## src/rtl/song_seq_ctrl.sv

```systemverilog
// Playback sequencer for the note-ROM address path: start/pause/stop, per-beat note advance,
// loop or single-shot end of song. Optional tempo input enabled by SONG_SEQ_TEMPO_EN.
module song_seq_ctrl #(
    parameter int unsigned SONG_W    = 1,
    parameter int unsigned NOTE_W    = 4,
    parameter int unsigned LAST_NOTE = 15,
    parameter int unsigned BEAT_CYC  = 12500000
) (
    input  logic                     clk,
    input  logic                     reset,
    input  logic                     start,
    input  logic                     pause,
    input  logic                     stop,
    input  logic [SONG_W-1:0]        song_sel,
    input  logic                     loop_en,
`ifdef SONG_SEQ_TEMPO_EN
    input  logic [1:0]               tempo,
`endif
    output logic [SONG_W+NOTE_W-1:0] addr_out,
    output logic                     note_strobe,
    output logic                     playing,
    output logic                     done
);

    localparam int unsigned CNT_W = $clog2(BEAT_CYC);

    typedef enum logic [1:0] {StIdle, StPlay, StPause} state_e;

    state_e            state_q, state_d;
    logic [SONG_W-1:0] song_q, song_d;
    logic [NOTE_W-1:0] note_q, note_d;
    logic [CNT_W-1:0]  cnt_q, cnt_d;
    logic              strobe_q, strobe_d;
    logic              done_q, done_d;
    logic [CNT_W-1:0]  beat_last;

`ifdef SONG_SEQ_TEMPO_EN
    logic [CNT_W-1:0] last_q, last_d, last_new;

    // Beat length shrinks by powers of two but never below two cycles.
    function automatic logic [CNT_W-1:0] beat_last_for(input logic [1:0] t);
        int unsigned len;
        len = BEAT_CYC >> t;
        if (len < 2) len = 2;
        return CNT_W'(len - 1);
    endfunction

    assign last_new  = beat_last_for(tempo);
    assign beat_last = last_q;

    always_ff @(posedge clk) begin
        if (reset) last_q <= CNT_W'(BEAT_CYC - 1);
        else       last_q <= last_d;
    end
`else
    assign beat_last = CNT_W'(BEAT_CYC - 1);
`endif

    always_comb begin
        state_d  = state_q;
        song_d   = song_q;
        note_d   = note_q;
        cnt_d    = cnt_q;
        strobe_d = 1'b0;
        done_d   = 1'b0;
`ifdef SONG_SEQ_TEMPO_EN
        last_d   = last_q;
`endif
        if (stop) begin
            state_d = StIdle;
            note_d  = '0;
            cnt_d   = '0;
        end else if (start) begin
            state_d  = StPlay;
            song_d   = song_sel;
            note_d   = '0;
            cnt_d    = '0;
            strobe_d = 1'b1;
`ifdef SONG_SEQ_TEMPO_EN
            last_d   = last_new;
`endif
        end else begin
            case (state_q)
                StIdle: ;
                StPlay: begin
                    // A pause on the beat-end cycle defers the advance until after resume.
                    if (pause) begin
                        state_d = StPause;
                    end else if (cnt_q == beat_last) begin
                        cnt_d = '0;
`ifdef SONG_SEQ_TEMPO_EN
                        last_d = last_new;
`endif
                        if (note_q != NOTE_W'(LAST_NOTE)) begin
                            note_d   = note_q + NOTE_W'(1);
                            strobe_d = 1'b1;
                        end else if (loop_en) begin
                            note_d   = '0;
                            strobe_d = 1'b1;
                        end else begin
                            state_d = StIdle;
                            note_d  = '0;
                            done_d  = 1'b1;
                        end
                    end else begin
                        cnt_d = cnt_q + CNT_W'(1);
                    end
                end
                StPause: begin
                    if (pause) state_d = StPlay;
                end
                default: state_d = StIdle;
            endcase
        end
    end

    always_ff @(posedge clk) begin
        if (reset) begin
            state_q  <= StIdle;
            song_q   <= '0;
            note_q   <= '0;
            cnt_q    <= '0;
            strobe_q <= 1'b0;
            done_q   <= 1'b0;
        end else begin
            state_q  <= state_d;
            song_q   <= song_d;
            note_q   <= note_d;
            cnt_q    <= cnt_d;
            strobe_q <= strobe_d;
            done_q   <= done_d;
        end
    end

    assign addr_out    = {song_q, note_q};
    assign note_strobe = strobe_q;
    assign playing     = (state_q != StIdle);
    assign done        = done_q;

endmodule

```

## config.mk

```make
export PLATFORM = asap7
export DESIGN_NAME = song_seq_ctrl
export DESIGN_NICKNAME = d
export VERILOG_FILES = /design/src/rtl/song_seq_ctrl.sv
export SDC_FILE = /design/constraint.sdc
export NUM_CORES = 1
export LEC_CHECK = 0
export ABC_AREA = 1
export BUFFER_PORTS_ARGS = -buffer_cell BUFx2_ASAP7_75t_R
export CORE_MARGIN = 2
export CORE_UTILIZATION = 61
export CORNER = WC
export CTS_CLUSTER_SIZE = 12
export DETAILED_ROUTE_END_ITERATION = 16
export PLACE_DENSITY = 0.82
export REMOVE_ABC_BUFFERS = 1
export SLEW_MARGIN = 20
export SYNTH_ARGS = -nofsm -noshare
export SYNTH_HDL_FRONTEND = slang
export SYNTH_SLANG_ARGS = --single-unit
export TNS_END_PERCENT = 10
```

## constraint.sdc

```tcl
# times in ps, capacitances in fF
create_clock -name clk -period 482 [get_ports clk]
set_input_delay 72.3 -clock clk [delete_from_list [all_inputs] [get_ports clk]]
set_output_delay 72.3 -clock clk [all_outputs]
set_load 1 [all_outputs]
```

==> summary.txt, run 1 <==
Status
  • Status: complete, no violations

Die
  • Row cnt: 27
  • Core Area: 53.9 µm²
  • Die ar.: 132 µm²
  • Chip width: 11.5 µm
  • Io pins: 15
  • Die height: 11.5 µm
  • Initial Utilization: 63.2%

Route
  • Drt first pass iters: 3
  • Wire per inst: 1.52 µm
  • M3 wire len: 272 µm
  • Via Count: 2,267
  • Antenna-violating nets left: 0
  • Vias per cell: 6.25
  • Routed length on M4: 39 µm
  • Highest routing layer actually used: M5
  • Routed WL: 551 µm
  • Initial DRC count: 54
  • Post-route DRC: 0
  • DRT M2 WL: 218 µm

Clocking
  • Num CTS Buffers: 5
  • # H-tree levels: 2
  • Clk sinks: 33
  • # hold bufs at CTS: 0
  • Clock Latency Late Sink: 79 ps
  • Clock tree buffer depth: 2
  • CTS root buf: BUFx2
  • CTS resizes: 0
  • Postcts setup bufs: 0
  • CTS tree: built
  • Worst-path clk slew: 48 ps

Worst setup path
  • Crit Path Class: flip-flop to flip-flop
  • Worst setup EP type: flip-flop
  • Worst Path Required: 540 ps
  • CP arrival: 486 ps
  • Cell chain of the critical path: NOR2x2 -> NAND2x2 -> INVx6 -> NAND3x2 -> NOR2x1 -> NAND2x1 -> AND2x2 -> OA21x2
  • Critical-path maximum fanout: 5
  • CP max stage delay: 114 ps
  • CP startpoint kind: flip-flop
  • Crit path max-delay cell type: DFFHQNx1

Power
  • PnR Total Power: 0.000105 W
  • Sequential power share: 60.9%
  • Net Switching: 0.0000254 W
  • Clock share of power: 33.1%
  • Combinational share of power: 6.0%
  • VDD IR max: 0.822 mV
  • Internal power: 0.0000793 W
  • Net Sw Frac: 24.1%
  • PwrDens: 2850 nW/µm²
  • LEAKAGE: 415 nW

Global route
  • All-Layer GR Usage: 5.32%
  • Largest net degree at the start of global routing: 12
  • First-pass GRT wire length: 938 µm
  • Vias in the first global route: 2,171
  • GRT overflow: 0

STA
  • RSZ-0062 raised after global routing: false
  • Worst slew pin tran: 113 ps
  • Clk_skew: 7.84 ps
  • Slew headroom: 64.8%
  • FMAX: 2340 MHz
  • Final Hold Viols: 0
  • Setup TNS: 0 ps
  • # setup viols final: 0
  • Final period util: 88.8%
  • Final worst slack: 54.0 ps
  • Slew Limit Fails: 0
  • Fin crit period: 428 ps

Synth
  • Syn avg cell area: 0.119 µm²
  • Post-synthesis cell count: 287
  • FF+latch count, synth: 33
  • Mapped Area: 34.1 µm²
  • Netlist cell types: 32
  • Sequential share of the synthesized area: 28.2%
  • Synth Warn #: 1

Placement
  • Post-DP HPWL: 460 µm
  • Port-buffer cells: 14
  • Gpl congestion: 0.544
  • Placement-stage worst setup slack: 60.5 ps

Layout
  • Nets: 315
  • Final core occ: 68.4%
  • Layout Area Growth over Synthesis: 8.21%
  • Share of cells above drive strength 1: 25.2%
  • Inserted Diodes: 0

Min path
  • Worst min path class: input pin to flip-flop

Job
  • Max Cap Violations: 0
==> placed cells by master (no fill, tap or decap), types with 2 or more instances in the layout <==
cell / count
NAND2x1: 42
NOR2x1: 41
INVx1: 38
DFFHQNx1: 33
BUFx2: 28
AND3x1: 20
AND2x2: 15
AOI21x1: 14
OAI21x1: 11
OA21x2: 10
OR3x1: 9
NAND3x1: 8
NOR3x1: 6
AO21x1: 6
NOR2x2: 3
NAND2x2: 3
XOR2x2: 3
INVx2: 2
NAND3x2: 2
INVx4: 2
NOR3x2: 2
AOI211x1: 2
==> sequential cells by signal, indices dropped and copies added (netlist names) <==
signal       count
cnt_q           24
note_q           4
state_q          2
done             1
note_strobe      1
song_q           1
==> kinds of logic (layout without fill, tap and decap cells) <==
kind of cell	Yosys count	in the layout	share of synthesized area [%]
AOI/OAI and AO/OA	43	43	14.1
xor gates and xnor gates	4	4	1.88
buffers and inverters	51	73	9.02
DFF	33	33	28.2
and+or+nand+nor	156	156	46.8
==> synthesized netlist by cell type (all sizes together) <==
cell | number | share of area, %
OA21 | 10 | 3.0
AND4 | 1 | 0.30
XNOR2 | 1 | 0.47
OR3 | 9 | 2.3
AND2 | 16 | 4.3
OR2 | 1 | 0.26
AND3 | 21 | 5.4
XOR2 | 3 | 1.4
NOR2 | 44 | 12
BUF | 8 | 2.9
AOI211 | 2 | 1.0
AO21 | 6 | 1.5
NAND3 | 10 | 5.5
DFFHQN | 33 | 28
NOR3 | 8 | 4.5
INV | 43 | 6.1
AOI21 | 14 | 4.8
OR4 | 1 | 0.34
OAI21 | 11 | 3.8
NAND2 | 45 | 12
==> path summary, 6_finish.rpt <==
check | start | end | slack, ps | cells past startpoint
worst max-delay path | cnt_q[0] | note_q[2] | 54 | 8
worst max register to register | cnt_q[0] | note_q[2] | 54 | 8
worst min register to register | note_q[3] | done | 105 | 2
worst min-delay path | reset | song_q | 21 | 3
==> per-layer routing <==
layer	vias to the layer above	global-route usage, %
M1	944	-
M2	1193	11.5
M3	107	10.8
M4	23	1.22
M5	0	2.21
M6	0	0
M7	-	0
==> worst max-delay path: cells and delay by family (launching register included) <==
family	cells	cell delay [ps]
DFF	1	114
AOI/OAI and AO/OA	1	30
and+or+nand+nor	6	236
buffers and inverters	1	25
==> power groups by stage <==
stage          Sequential [W]  Clock [W]  Combinational, W
2_1_floorplan       0.0000668          0        0.00000443
3_3_place_gp        0.0000668          0        0.00000623
5_1_grt             0.0000640  0.0000378        0.00000664
4_1_cts             0.0000640  0.0000354        0.00000633
3_5_place_dp        0.0000668          0        0.00000631
6_report            0.0000640  0.0000348        0.00000630
==> final cells by class <==
cell class	instances	area, µm²
Timing Repair Buffer	22	1.60
Tap cell	54	1.57
Sequential cell	33	9.62
Fill cell	284	17.0
Multi-Input combinational cell	203	21.4
Clock inverter	1	0.0729
Inverter	43	2.07
Clock buffer	7	0.554
==> through the flow <==
step	cell area [µm²]	std cells	hold slack, ps
global placement	36.3	355	107
floorplan	33.1	279	86.9
detailed placement	36.3	355	107
finish	36.9	363	21.0
global route	36.9	363	17.5
CTS	36.9	363	18.5
Note: power is estimated with default switching activity, not from simulation.
==> run 2, diff against run 1 <==
Settings changed: ABC_AREA 1 to 0, CORE_UTILIZATION 61 to 59, PLACE_DENSITY 0.82 to 0.8.
==> run 2 against run 1 <==
  * Sequential cell count is the same
  * Worst setup slack got worse by 47 ps
  * Count of clock-buffer cells in the layout rose by 1
  * Critical endpoint is now cnt_q[12]
  * Largest cell class unchanged
  * Largest power group unchanged
==> summary.txt, run 2 <==
Route
  • Wire per inst: 1.63 µm
  • Routed WL: 425 µm
  • Initial DRC count: 21
  • Antenna-violating nets left: 0
  • Vias per cell: 6.70
  • Post-route DRC: 0
  • Via Count: 1,743
  • Drt first pass iters: 2

Placement
  • Gpl congestion: 0.517
  • Placed Area: 27.2 µm²
  • Port-buffer cells: 14
  • Post-DP HPWL: 331 µm

STA
  • Worst slew pin tran: 97.8 ps
  • FMAX: 2100 MHz
  • Slew Limit Fails: 0
  • Slew headroom: 69.4%
  • Fin crit period: 475 ps
  • Final Hold Viols: 0
  • RSZ-0062 raised after global routing: false
  • Setup TNS: 0 ps
  • Final period util: 98.6%
  • Clk_skew: 8.46 ps
  • # setup viols final: 0

Layout
  • Commonest non-fill, non-tap cell in the layout: BUFx2
  • Biggest regs: cnt_q x24, note_q x4, state_q x2
  • Cell area after layout: 27.8 µm²
  • Area taken by multi-input logic gates: 13.2 µm²
  • Layout Area Growth over Synthesis: 14.9%
  • Commonest cells after routing, fill and taps aside: BUFx2, DFFHQNx1, INVx1, AND3x1
  • Register area: 9.62 µm²
  • Biggest register: cnt_q
  • Nets: 220
  • Inserted Diodes: 0
  • Max reg flops: 24
  • Share of cells above drive strength 1: 37.4%
  • Filler cells: 217

Die
  • Die height: 10.4 µm
  • Die ar.: 108 µm²
  • Core Area: 39.2 µm²
  • Row cnt: 23
  • Chip width: 10.4 µm
  • Initial Utilization: 61.8%
  • Io pins: 15

Synth
  • Synth async-reset ratio: 0%
  • Share of the synthesized area in the top cell type: 39.7%
  • Sequential share of the synthesized area: 39.7%
  • Syn avg cell area: 0.132 µm²
  • Most used DFF post-synth: DFFHQNx1
  • Top cells by area, synth: DFFHQNx1, AND3x1, OR4x1
  • Synth area leader: DFFHQNx1
  • Synth Warn #: 1
  • Netlist cell types: 24
  • FF+latch count, synth: 33
  • Mapped Area: 24.2 µm²
  • Cell with the most instances after synthesis: DFFHQNx1
  • Post-synthesis cell count: 183
  • Commonest cells in the synthesized netlist: DFFHQNx1, AND3x1, INVx1

Worst setup path
  • Crit Path Class: flip-flop to flip-flop
  • WP buf/inv: 1
  • CP startpoint kind: flip-flop
  • Top delay family on crit path: simple AND/OR/NAND/NOR gates
  • CP max stage delay: 99 ps
  • Critical-path maximum fanout: 8
  • Worst setup EP type: flip-flop
  • Crit path max-delay cell type: OR5x1
  • Most Frequent Cell on Critical Path: OR5x1
  • CP arrival: 531 ps
  • Worst Path Required: 538 ps
  • Cell chain of the critical path: OR5x1 -> OR5x1 -> BUFx6f -> OR4x1 -> XOR2x2 -> AND2x2

Power
  • PwrDens: 3650 nW/µm²
  • VDD IR max: 1.49 mV
  • LEAKAGE: 358 nW
  • PnR Total Power: 0.000102 W

Clocking
  • Clock tree buffer depth: 2
  • CTS root buf: BUFx2
  • CTS tree: built
  • Worst-path clk slew: 44 ps
  • # H-tree levels: 2
  • Clk sinks: 33
  • Num CTS Buffers: 5
  • Clock Latency Late Sink: 77 ps
  • # hold bufs at CTS: 0

Global route
  • First-pass GRT wire length: 701 µm
  • All-Layer GR Usage: 4.86%
  • GRT overflow: 0
  • Vias in the first global route: 1,610
  • Largest net degree at the start of global routing: 19

Status
  • Status: complete, no violations

Job
  • Max Cap Violations: 0

Min path
  • Worst min path class: input pin to flip-flop
==> run 2: changes by cell type in the layout (fill, tap and decap cells not counted), moves of 8 or more <==
cell	change
OR4x1	+14
INVx1	-20
BUFx2	+8
OR5x1	+10
NOR2x1	-36
NAND2x1	-34
AOI21x1	-14
NAND3x1	-8
==> run 2: logic make-up after synthesis <==
| group | after synthesis | synth area share, % |
|---|---|---|
| simple gates | 97 | 38.2 |
| flops | 33 | 39.7 |
| buf+inv | 25 | 5.66 |
| compound gates | 15 | 7.70 |
| xor+xnor | 13 | 8.72 |
==> run 2: timing repair <==
action	4_1_cts	5_1_grt
hold endpoints to repair	0	0
resized for setup	0	1
endpoints found under the setup margin	0	2
setup buffers	0	1
==> run 2: where the power goes <==
part / switching (W) / leakage, nW / internal (W) / total [W]
combinational: 0.00000237 / 268 / 0.00000184 / 0.00000447
clock: 0.0000201 / 7.54 / 0.0000130 / 0.0000331
sequential: 0.000000177 / 83.2 / 0.0000637 / 0.0000639
==> run 2: area by class of cell <==
type | instances | share of cell area [%]
timing repair buffer | 30 | 8.17
sequential | 33 | 34.6
tap | 46 | 4.82
inverter | 18 | 2.83
clock buffer | 8 | 2.09
multi-input combinational | 125 | 47.5
==> run 2: metrics by stage <==
stage | cells | utilization [%] | hold WS (ps) | setup WS (ps)
after CTS | 259 | 70.8 | 23.0 | 1.74
after floorplan | 176 | - | 81.2 | -73.7
after global routing | 260 | 71.0 | 21.2 | 0.141
final | 260 | 71.0 | 24.3 | 6.74
after detailed placement | 251 | 69.3 | 98.6 | 7.19
after global placement | 251 | 69.3 | 98.0 | 12.8
==> run 2: layer usage <==
| layer | GRT usage, % | routed length [µm] |
|---|---|---|
| M4 | 1.94 | 29 |
| M3 | 9.56 | 214 |
| M2 | 10.6 | 172 |
| M7 | 0 | 0 |
| M5 | 1.51 | 8 |
| M6 | 0 | 0 |
==> run 2: worst register-to-register path, stage delays in order (launching register included) <==
cell	delay (ps)
DFFHQNx1	87
OR5x1	81
OR5x1	100
BUFx6f	45
OR4x1	63
XOR2x2	53
AND2x2	28
==> run 2: worst paths after layout <==
| kind | from | to | slack [ps] | cells past startpoint |
|---|---|---|---|---|
| setup reg to reg | cnt_q[0] | cnt_q[12] | 7 | 6 |
| hold reg to reg | song_q | song_q | 97 | 2 |
| setup / recovery | cnt_q[0] | cnt_q[12] | 7 | 6 |
| hold / removal | reset | song_q | 24 | 3 |
